$ cat config.mk
export PLATFORM = asap7
export DESIGN_NAME = hazard_stall_ctrl
export DESIGN_NICKNAME = d
export VERILOG_FILES = /design/src/rtl/hazard_stall_ctrl.sv
export SDC_FILE = /design/constraint.sdc
export NUM_CORES = 1
export LEC_CHECK = 0
export ABC_CLOCK_PERIOD_IN_PS = 574
export BUFFER_PORTS_ARGS = -buffer_cell BUFx2_ASAP7_75t_R
export CORE_UTILIZATION = 54
export CORNER = TC
export CTS_CLUSTER_SIZE = 12
export DETAILED_ROUTE_END_ITERATION = 10
export PLACE_DENSITY_LB_ADDON = 0.05
export SLEW_MARGIN = 40
export SYNTH_ARGS = -nofsm -noshare
export SYNTH_HDL_FRONTEND = slang
export SYNTH_SLANG_ARGS = --single-unit
$ cat constraint.sdc
# times in ps, capacitances in fF
create_clock -name clk -period 574 [get_ports clk]
set_clock_uncertainty 10 [all_clocks]
set_input_delay 172.2 -clock clk [delete_from_list [all_inputs] [get_ports clk]]
set_output_delay 172.2 -clock clk [all_outputs]
set_load 3 [all_outputs]
$ cat src/rtl/hazard_stall_ctrl.sv
// Hazard/stall controller for the 5-stage MIPS pipeline: Tuse/Tnew data hazards,
// mult/div busy sequencing, and a saturating stall-cycle counter.
module hazard_stall_ctrl #(
  parameter int MULT_CYCLES = 5,
  parameter int DIV_CYCLES  = 10,
  parameter int CNT_W       = 4
) (
  input  logic        clk,
  input  logic        reset,
  input  logic [4:0]  rs_D,
  input  logic [4:0]  rt_D,
  input  logic [1:0]  tuse_rs_D,
  input  logic [1:0]  tuse_rt_D,
  input  logic        md_use_D,
  input  logic [4:0]  a3_E,
  input  logic [1:0]  tnew_E,
  input  logic        md_start_E,
  input  logic        md_op_E,
  input  logic [4:0]  a3_M,
  input  logic [1:0]  tnew_M,
  output logic        pcenable,
  output logic        d_enable,
  output logic        e_flush,
  output logic        md_busy,
  output logic [31:0] stall_cnt
);

  typedef enum logic {IDLE = 1'b0, BUSY = 1'b1} state_t;

  localparam logic [CNT_W-1:0] MULT_LD = CNT_W'(MULT_CYCLES);
  localparam logic [CNT_W-1:0] DIV_LD  = CNT_W'(DIV_CYCLES);
  localparam logic [CNT_W-1:0] ONE     = CNT_W'(1);

  state_t           state;
  logic [CNT_W-1:0] cnt;
  logic             stall_rs;
  logic             stall_rt;
  logic             stall_md;
  logic             stall;

  // A source operand stalls only if a later-stage producer targets it and the
  // result arrives after the operand is needed; $0 is hardwired and never waits.
  always_comb begin
    stall_rs = (rs_D != 5'd0) &&
               (((rs_D == a3_E) && (tuse_rs_D < tnew_E)) ||
                ((rs_D == a3_M) && (tuse_rs_D < tnew_M)));
    stall_rt = (rt_D != 5'd0) &&
               (((rt_D == a3_E) && (tuse_rt_D < tnew_E)) ||
                ((rt_D == a3_M) && (tuse_rt_D < tnew_M)));
    stall_md = md_use_D && (md_busy || md_start_E);
    stall    = stall_rs | stall_rt | stall_md;
  end

  assign pcenable = ~stall;
  assign d_enable = ~stall;
  assign e_flush  = stall;
  assign md_busy  = (state == BUSY);

  // Busy sequencer: a start while already busy is ignored (no reload).
  always_ff @(posedge clk or negedge reset) begin
    if (!reset) begin
      state <= IDLE;
      cnt   <= '0;
    end else begin
      case (state)
        IDLE: begin
          if (md_start_E) begin
            cnt   <= md_op_E ? DIV_LD : MULT_LD;
            state <= BUSY;
          end
        end
        BUSY: begin
          if (cnt == ONE) begin
            cnt   <= '0;
            state <= IDLE;
          end else begin
            cnt <= cnt - ONE;
          end
        end
        default: begin
          state <= IDLE;
          cnt   <= '0;
        end
      endcase
    end
  end

  always_ff @(posedge clk or negedge reset) begin
    if (!reset) begin
      stall_cnt <= 32'd0;
    end else if (stall && (stall_cnt != 32'hFFFF_FFFF)) begin
      stall_cnt <= stall_cnt + 32'd1;
    end
  end

  // The D-stage md stall should make a start during BUSY impossible.
  md_start_while_busy: assert property (@(posedge clk) disable iff (!reset)
    (md_busy |-> !md_start_E));

endmodule

---- Word-level counts from Yosys, hierarchy flattened ----
Index checks and enable logic that the tools add are counted.
word-level totals
  output and inout bits ................... 36
  register bits ........................... 37
  input bits .............................. 33
cells by class
  order comparisons ....................... 4
  multiplexer cells ....................... 7
  equality and inequality tests ........... 7
  add/subtract/negate cells ............... 2
  reduce and logical (&&, ||, !) cells .... 13
  bitwise logic cells ..................... 4
operator list
  cell                                                                count
  32-bit by 1-bit adder with 32-bit output, second input constant     1
  32-bit inequality test, second input constant                       1
  5-bit == test                                                       4
  4-bit two-way mux                                                   3
  5-bit nonzero test                                                  2
  1-bit logical AND                                                   8
  2-bit < comparator                                                  4
  4-bit one-hot mux with 2 select lines                               1
  4-bit by 1-bit == test with 1-bit output, second input constant     1
  4-bit by 1-bit subtractor with 4-bit output, second input constant  1
  1-bit logical OR                                                    3
  1-bit two-way mux                                                   2
  2-bit inequality test, second input constant                        1
  1-bit inverter                                                      2
  1-bit OR                                                            2
  1-bit one-hot mux with 2 select lines                               1

---- Logic depth before layout (Yosys ltp) ----
Gate-level depths: netlist of the first run.
  depth after elaboration ................. 7
  gate-level depth with buffers ........... 9

---- Worst setup path before layout of the first run ----
OpenSTA, ideal clock, no wires.
  path kind ............................... input to output
  start ................................... input rt_D[4]
  end ..................................... output pcenable
  arrival ................................. 392.8 ps
  setup slack ............................. -1.0 ps
  stages on the path ...................... 7
  data required time ...................... 391.8 ps
  cell sequence ........................... XNOR2x2 -> AND3x1 -> AND3x1 -> AO22x1 -> AOI221x1 -> BUFx2 -> BUFx2
between the ends
  longest elaborated chain between the ends .. 7
ends and longest elaborated chain
  what                                         RTL line  source
  start, declared                              11        input logic [4:0] rt_D,
  5-bit == test, on equally long branches      48, 49
  1-bit logical AND, on equally long branches  48, 49
  1-bit logical OR                             48        (((rt_D == a3_E) && (tuse_rt_D < tnew_E)) ||
  1-bit logical AND (*)                        47        stall_rt = (rt_D != 5'd0) &&
  1-bit OR (*) (2 in series)                   51        stall = stall_rs | stall_rt | stall_md;
  1-bit inverter (*)                           -
  end, declared                                21        output logic pcenable,
Every way passes the cells marked *; elsewhere a longest branch is shown, timed or not.

---- Worst setup path after layout of the first run ----
  start ................................... input rt_D[1]
  end ..................................... output pcenable
between the ends
  longest elaborated chain between the ends .. 7
ends and longest elaborated chain
  what                                         RTL line  source
  5-bit == test, on equally long branches      48, 49
  1-bit logical AND, on equally long branches  48, 49
  1-bit logical OR                             48
  1-bit logical AND (*)                        47
  1-bit OR (*) (2 in series)                   51
  1-bit inverter (*)                           54        assign pcenable = ~stall;
Marks and branches as above.

==> metrics.cfg, run 1 <==
[synthesis]
syn_inst = 241
synthAdderAreaFrac_pct = 0
synth_comb_area_leader = XOR/XNOR gates
synth_area_leaders = DFFASRHQNx1 (40%), XNOR2x2 (18%), INVx1 (5.5%)
synthSimpleGateAreaFrac_pct = 21.46
syn_area_per_cell_sq_um = 0.1457
yosysWarnings = 1
synth_area_sq_um = 35.12
yosysTopAreaCell = DFFASRHQNx1
synth_compound_area_share_pct = 9.755
synth_xor_area_share_pct = 21.75
synth_top_area_share_pct = 39.93
synth.distinct_cells = 31
synth-seq-cells = 37
ys.flop_type = DFFASRHQNx1
ys_seq_area_share_pct = 39.93
async_flop_share_pct = 100.0

[cts]
clkLatencyLatePin_ps = 53
cts_root_buffer = BUFx2
cts_setup_buffers = 0
holdBufCountCts = 0
clock_path_buffers = 2
cts.sinks = 37
path_clk_slew_ps = 35
ctsResizeCount = 0
cts_tree = done
h-tree-depth = 2
numCtsBuffers = 5

[drt]
routed-wl-m3_um = 333
vias = 2511
wirelength_um = 657
wl_per_cell_um = 1.614
dr.pass1.iters = 4
final_antenna_net_count = 0
viasPerCell = 6.170
wl_m4_um = 82
drt_iter0_markers = 44
m2_length_um = 211
drcViolationCount = 0

[job]
drv_cap = 0

[placement]
gp_congestion = 0.5410
dpl.hpwl_um = 531.7
place.port_buffers = 68
pre_cts_ws_ps = 11.95

[global_routing]
track_usage_pct = 8.487
grt_pass1_wl_um = 1105
grt_pass1_vias = 2584
grt_max_degree = 38
grt_overflow = 0

[setup_path]
worstSetupStartpointType = input port
crit_path_max_fanout = 17
crit_arrival_ps = 381
cp-end-kind = output port
r2r_end = stall_cnt[25]
r2r_slack_ps = 127
crit_start = rt_D[1]
r2r-start = stall_cnt[3]
worstSetupPathType = in2out
worstRegToRegCells = 7
cp_data_required_time_ps = 392
endpoint = pcenable

[pwr]
vdd_drop_max_mv = 1.722
p_leak_nw = 30.77
powerDensity_nw_per_um2 = 6497

[timing]
rsz0062_at_grt = false
fmax_ghz = 1.777
slew_headroom_pct = 47.89
timing.final.ws_setup_ps = 11.26
max_slew.worst_pin.slew_ps = 166.8
finalSetupViolCount = 0
report.final.slew_viol_count = 0
hold_viol = 0
min_period_over_period_pct = 98.04
fin_crit_ps = 562.7

[die]
ios = 69
core-area_sq_um = 62.58
die_w_um = 10.06
die_h_um = 10.06
dieArea_sq_um = 101.3
start_util_pct = 56.13
rows = 29

[layout]
syn2layout_area_growth_pct = 24.53
final_nets = 381
fin_util_pct = 69.90
drive_gt1_share_pct = 38.97
n_antenna_cell = 0

[worst_hold_path]
worst_hold_path_type = reg2reg

[run_status]
status = complete, no violations

==> placed cells by master (no fill, tap or decap), types with 6 or more instances in the layout <==
cell	netlist	routed
INVx1	44	44
DFFASRHQNx1	37	37
OA21x2	8	8
TIEHIx1	1	37
BUFx2	2	74
OR4x1	12	12
NOR2x1	11	11
AND4x1	6	6
AND3x1	15	15
AOI21x1	6	6
OR5x1	8	8
OR3x1	11	11
XNOR2x1	7	7
XNOR2x2	39	39
==> metrics by stage <==
stage | cell area [sq um] | setup TNS [ps] | std cells | hold slack, ps | power, mW
6_report | 43.74 | 0 | 407 | 48.37 | 0.2842
5_1_grt | 43.74 | 0 | 407 | 49.48 | 0.2953
4_1_cts | 43.74 | 0 | 407 | 47.87 | 0.2859
3_5_place_dp | 43.05 | 0 | 399 | 49.57 | 0.2458
3_3_place_gp | 43.05 | 0 | 399 | 48.33 | 0.2439
2_1_floorplan | 36.71 | -0.2367 | 277 | 46.46 | 0.2118
==> state kept, by name, summed over array words and instances, names as in the netlist <==
signal and flops:
stall_cnt 32, cnt 4, md_busy 1
==> power by group <==
part | switching, mW | total (mW) | internal (mW)
sequential | 0.0233 | 0.120 | 0.0968
clock | 0.0249 | 0.0420 | 0.0171
combinational | 0.0579 | 0.122 | 0.0642
total | 0.106 | 0.284 | 0.178
==> worst max-delay path: stages <==
cell,delay (ps)
BUFx2,19
XNOR2x2,29
AND3x1,23
AND3x1,23
AO22x1,24
AOI221x1,25
BUFx6f,33
BUFx2,28
==> synthesized netlist by cell type, types with 5 or more instances <==
cell type / count
NOR2x1: 11
AO22x1: 5
XNOR2x2: 39
OR5x1: 8
OR3x1: 11
OA21x2: 8
OR4x1: 12
XNOR2x1: 7
AND4x1: 6
INVx1: 44
AOI21x1: 6
DFFASRHQNx1: 37
AND3x1: 15
==> cells by family after synthesis <==
| group | count (synthesis) |
|---|---|
| AO/OA/AOI/OAI | 29 |
| XOR/XNOR | 47 |
| buffers and inverters | 50 |
| flip-flops | 37 |
| other | 1 |
| AND/OR/NAND/NOR | 77 |
==> routing by layer <==
layer	GRT usage, %	up-vias	share of wire, %
M1	-	974	-
M2	16.19	1350	32
M3	17.92	154	51
M4	4.420	33	12
M5	2.916	0	4.6
M6	0	0	0
M7	0	-	0
==> layout make-up <==
cell class | count | area, sq um
fill | 375 | 18.84
multi-input combinational | 153 | 18.60
sequential | 37 | 14.03
timing repair buffer | 70 | 5.190
inverter | 44 | 1.925
tap | 58 | 1.691
tie | 37 | 1.618
clock buffer | 7 | 0.6124
clock inverter | 1 | 0.07290
==> how the worst min path moves through the flow <==
stage	startpoint	cells past startpoint	end
after global routing	stall_cnt[31]	1	stall_cnt[31]
after floorplan	stall_cnt[31]	1	stall_cnt[31]
after global placement	stall_cnt[31]	1	stall_cnt[31]
after detailed placement	stall_cnt[31]	1	stall_cnt[31]
after CTS	stall_cnt[31]	1	stall_cnt[31]
final	stall_cnt[31]	1	stall_cnt[31]
No activity file was read; power rests on OpenSTA's default activity.
==> run 2, diff against run 1 <==
- CORE_ASPECT_RATIO: not set -> 0.7
- CORE_MARGIN: not set -> 2
==> metrics.cfg, run 2 (synthesis gave the netlist of run 1 again) <==
[pwr]
vdd_drop_max_mv = 2.292
powerDensity_nw_per_um2 = 6568
p_leak_nw = 31.18
fin_total_pwr_mw = 0.2874

[global_routing]
track_usage_pct = 6.267
grt_pass1_wl_um = 1179
grt_overflow = 0
grt_pass1_vias = 2331
grt_max_degree = 38

[drt]
vias = 2621
wl_per_cell_um = 1.895
viasPerCell = 6.553
drt_iter0_markers = 68
dr.pass1.iters = 3
drcViolationCount = 0
wirelength_um = 758
final_antenna_net_count = 0

[die]
start_util_pct = 56.71
ios = 69
die_w_um = 13.64
dieArea_sq_um = 146.6
rows = 24
die_h_um = 10.75
core-area_sq_um = 61.94

[cts]
clock_path_buffers = 2
numCtsBuffers = 5
path_clk_slew_ps = 33
cts_root_buffer = BUFx2
h-tree-depth = 2
cts.sinks = 37
clkLatencyLatePin_ps = 54
holdBufCountCts = 0
cts_tree = done

[layout]
layout_commonest_cell = BUFx2
final_nets = 385
fin_util_pct = 70.65
final_cell_mix = BUFx2 (73), INVx1 (44), XNOR2x2 (39)
syn2layout_area_growth_pct = 24.58
largest_register_ff_count = 32
n_antenna_cell = 0
finalNonFillerCells = 400
drive_gt1_share_pct = 39.49
regMostFlops = stall_cnt

[timing]
finalSetupViolCount = 0
max_slew.worst_pin.slew_ps = 160.5
hold_viol = 0
report.final.slew_viol_count = 0
slew_headroom_pct = 49.84
fmax_ghz = 1.774
min_period_over_period_pct = 98.21
fin_crit_ps = 563.7
tns_ps = 0
rsz0062_at_grt = false

[placement]
dpl.hpwl_um = 616.4
place.port_buffers = 68
gp_congestion = 0.5473
placedCellCount = 390

[setup_path]
cp_data_required_time_ps = 392
cp-end-kind = output port
worstSetupStartpointType = input port
crit_arrival_ps = 382
crit_path_max_fanout = 8
worstSetupPathType = in2out

[run_status]
status = complete, no violations

[job]
drv_cap = 0

[worst_hold_path]
worst_hold_path_type = reg2reg

[run 2: worst max-delay path, cell delays in order]
cell	delay, ps
BUFx2	20
XNOR2x2	30
AND3x1	24
AND3x1	24
AO22x1	24
AOI221x1	21
BUFx6f	26
INVx1	13
BUFx2	25
[run 2: worst paths after layout]
kind                            cells after the start           from            end  slack, ps
worst max register to register                      7   stall_cnt[1]  stall_cnt[25]        127
max in group asynchronous                           1          reset  stall_cnt[26]        386
worst min register to register                      1  stall_cnt[31]  stall_cnt[31]         49
min in group asynchronous                           1          reset   stall_cnt[1]        131
worst min-delay path                                1  stall_cnt[31]  stall_cnt[31]         49
worst max-delay path                                9        rt_D[1]        e_flush         10
[run 2: stage by stage]
step | setup slack (ps) | hold slack, ps | area, sq um
floorplan | -0.2367 | 46.46 | 36.71
global placement | 9.525 | 50.53 | 42.85
detailed placement | 8.136 | 51.13 | 42.85
CTS | 8.059 | 49.35 | 43.49
global route | 3.747 | 52.56 | 43.75
finish | 10.30 | 49.01 | 43.75
[run 2: power breakdown]
| group | leakage (nW) | internal (mW) | switching [mW] |
|---|---|---|---|
| Clock | 0.725 | 0.0169 | 0.0252 |
| Combinational | 23.5 | 0.0660 | 0.0591 |
| Sequential | 6.94 | 0.0968 | 0.0233 |
| Total | 31.2 | 0.180 | 0.108 |
[run 2: layer usage]
layer  up-vias  global-route usage (%)  wire [um]
M4          42                   3.403         98
M2        1418                   14.72        294
M7           -                       0          0
M6           0                       0          0
M3         178                   10.63        326
M1         983                       -          -
M5           0                   2.117         38
[run 2: layout make-up]
class	instances	area (sq um)
repair buffers	74	5.540
flip-flops and latches	37	14.03
clock inverters	1	0.07290
clock buffers	6	0.5686
fillers	345	18.18
multi-input cells	153	18.60
well taps	48	1.400
inverters	44	1.925
tie cells	37	1.618
[run 2: timing repair]
item | in CTS | in global routing
gates resized for setup | 0 | 0
setup buffers | 0 | 3
endpoints found under the hold margin | 0 | 0
setup endpoints to repair | 0 | 1
==> run 3, diff against run 2 <==
--- a/config.mk
+++ b/config.mk
@@ -15,4 +15,5 @@
 export DETAILED_ROUTE_END_ITERATION = 10
 export PLACE_DENSITY_LB_ADDON = 0.05
+export RECOVER_POWER = 25
 export SLEW_MARGIN = 40
 export SYNTH_ARGS = -nofsm -noshare
--- a/constraint.sdc
+++ b/constraint.sdc
@@ -4,3 +4,3 @@
 set_input_delay 172.2 -clock clk [delete_from_list [all_inputs] [get_ports clk]]
 set_output_delay 172.2 -clock clk [all_outputs]
-set_load 3 [all_outputs]
+set_load 2 [all_outputs]
==> metrics.cfg, run 3 (synthesis gave the netlist of run 1 again) <==
[layout]
syn2layout_area_growth_pct = 24.41
n_fill_cell = 338
n_antenna_cell = 0
largest_register_ff_count = 32
drive_gt1_share_pct = 39.14
regMostFlops = stall_cnt
layout_commonest_cell = BUFx2
final_nets = 382
final_cell_mix = BUFx2 (74), INVx1 (44), XNOR2x2 (39)
finalNonFillerCells = 398

[cts]
cts.sinks = 37
path_clk_slew_ps = 34
holdBufCountCts = 0
clkLatencyLatePin_ps = 54
cts_tree = done
numCtsBuffers = 5
cts_root_buffer = BUFx2
ctsResizeCount = 0
cts_setup_buffers = 0
clock_path_buffers = 2
h-tree-depth = 2

[drt]
m2_length_um = 294
viasPerCell = 6.560
final_antenna_net_count = 0
drcViolationCount = 0
dr.pass1.iters = 4
wl_per_cell_um = 1.915
drt_iter0_markers = 73
wl_m4_um = 98
routed-wl-m3_um = 327
wirelength_um = 762
vias = 2611

[timing]
min_period_over_period_pct = 97.64
report.final.slew_viol_count = 0
fmax_ghz = 1.784
max_slew.worst_pin.slew_ps = 158.0
tns_ps = 0
fin_crit_ps = 560.4
hold_viol = 0
slew_headroom_pct = 50.63
finalSetupViolCount = 0
rsz0062_at_grt = false

[die]
die_h_um = 10.75
die_w_um = 13.64
dieArea_sq_um = 146.6
core-area_sq_um = 61.94
start_util_pct = 56.71
ios = 69
rows = 24

[pwr]
powerDensity_nw_per_um2 = 6587
p_leak_nw = 31.17
fin_total_pwr_mw = 0.2878
vdd_drop_max_mv = 2.316

[setup_path]
crit_arrival_ps = 378
endpoint = d_enable
worstRegToRegCells = 7
r2r_end = stall_cnt[25]
r2r_slack_ps = 121
r2r-start = stall_cnt[2]
crit_path_max_fanout = 11
worstSetupStartpointType = input port
cp-end-kind = output port
crit_start = rt_D[4]
cp_data_required_time_ps = 392
worstSetupPathType = in2out

[placement]
gp_congestion = 0.5459
dpl.hpwl_um = 621.8
placedCellCount = 390
place.port_buffers = 68

[run_status]
status = complete, no violations

[global_routing]
track_usage_pct = 6.538
grt_max_degree = 38
grt_overflow = 0
grt_pass1_vias = 2474
grt_pass1_wl_um = 1234

[job]
drv_cap = 0

[worst_hold_path]
worst_hold_path_type = reg2reg

## run 3: per-stage QoR
step / setup slack [ps] / util, % / hold slack [ps] / instance area, sq um
after floorplan: 2.117 / - / 46.46 / 36.70
after global placement: 14.82 / 69.19 / 50.99 / 42.85
after detailed placement: 13.92 / 69.19 / 51.74 / 42.85
after CTS: 13.49 / 70.55 / 50.01 / 43.70
after global routing: 8.637 / 70.55 / 51.83 / 43.70
final: 13.56 / 70.55 / 50.13 / 43.70
## run 3: where the power goes
group	internal (mW)	total (mW)	switching, mW	leakage (nW)
logic	0.0645	0.117	0.0529	23.2
registers	0.0968	0.120	0.0232	6.94
clock network	0.0251	0.0504	0.0253	1.02
total	0.186	0.288	0.101	31.2
## run 3: worst max-delay path, stage by stage
cell	delay, ps
BUFx2	20
XNOR2x2	30
AND3x1	25
AND3x1	24
AO22x1	24
AOI221x1	25
BUFx6f	31
BUFx2	25
## run 3: worst min path at each step
stage / slack, ps / cells after the start / start / endpoint
final: 50 / 1 / stall_cnt[23] / stall_cnt[23]
after floorplan: 46 / 1 / stall_cnt[31] / stall_cnt[31]
after detailed placement: 52 / 1 / stall_cnt[31] / stall_cnt[31]
after global placement: 51 / 1 / stall_cnt[31] / stall_cnt[31]
after CTS: 50 / 1 / stall_cnt[31] / stall_cnt[31]
after global routing: 52 / 1 / stall_cnt[23] / stall_cnt[23]
## run 3: layout make-up
type | instances | area, sq um | share of cell area (%)
Inverter | 44 | 1.925 | 4.404
Sequential cell | 37 | 14.03 | 32.10
Tap cell | 48 | 1.400 | 3.203
Multi-Input combinational cell | 153 | 18.60 | 42.58
Tie cell | 37 | 1.618 | 3.704
Clock buffer | 8 | 0.8456 | 1.935
Timing Repair Buffer | 71 | 5.278 | 12.08
## run 3: routing by layer
layer	GRT usage, %	vias up	part of all wire (%)
M1	-	977	-
M2	15.34	1388	39
M3	11.25	199	43
M4	3.375	45	13
M5	2.203	2	5.5
M6	0	0	0
M7	0	-	0
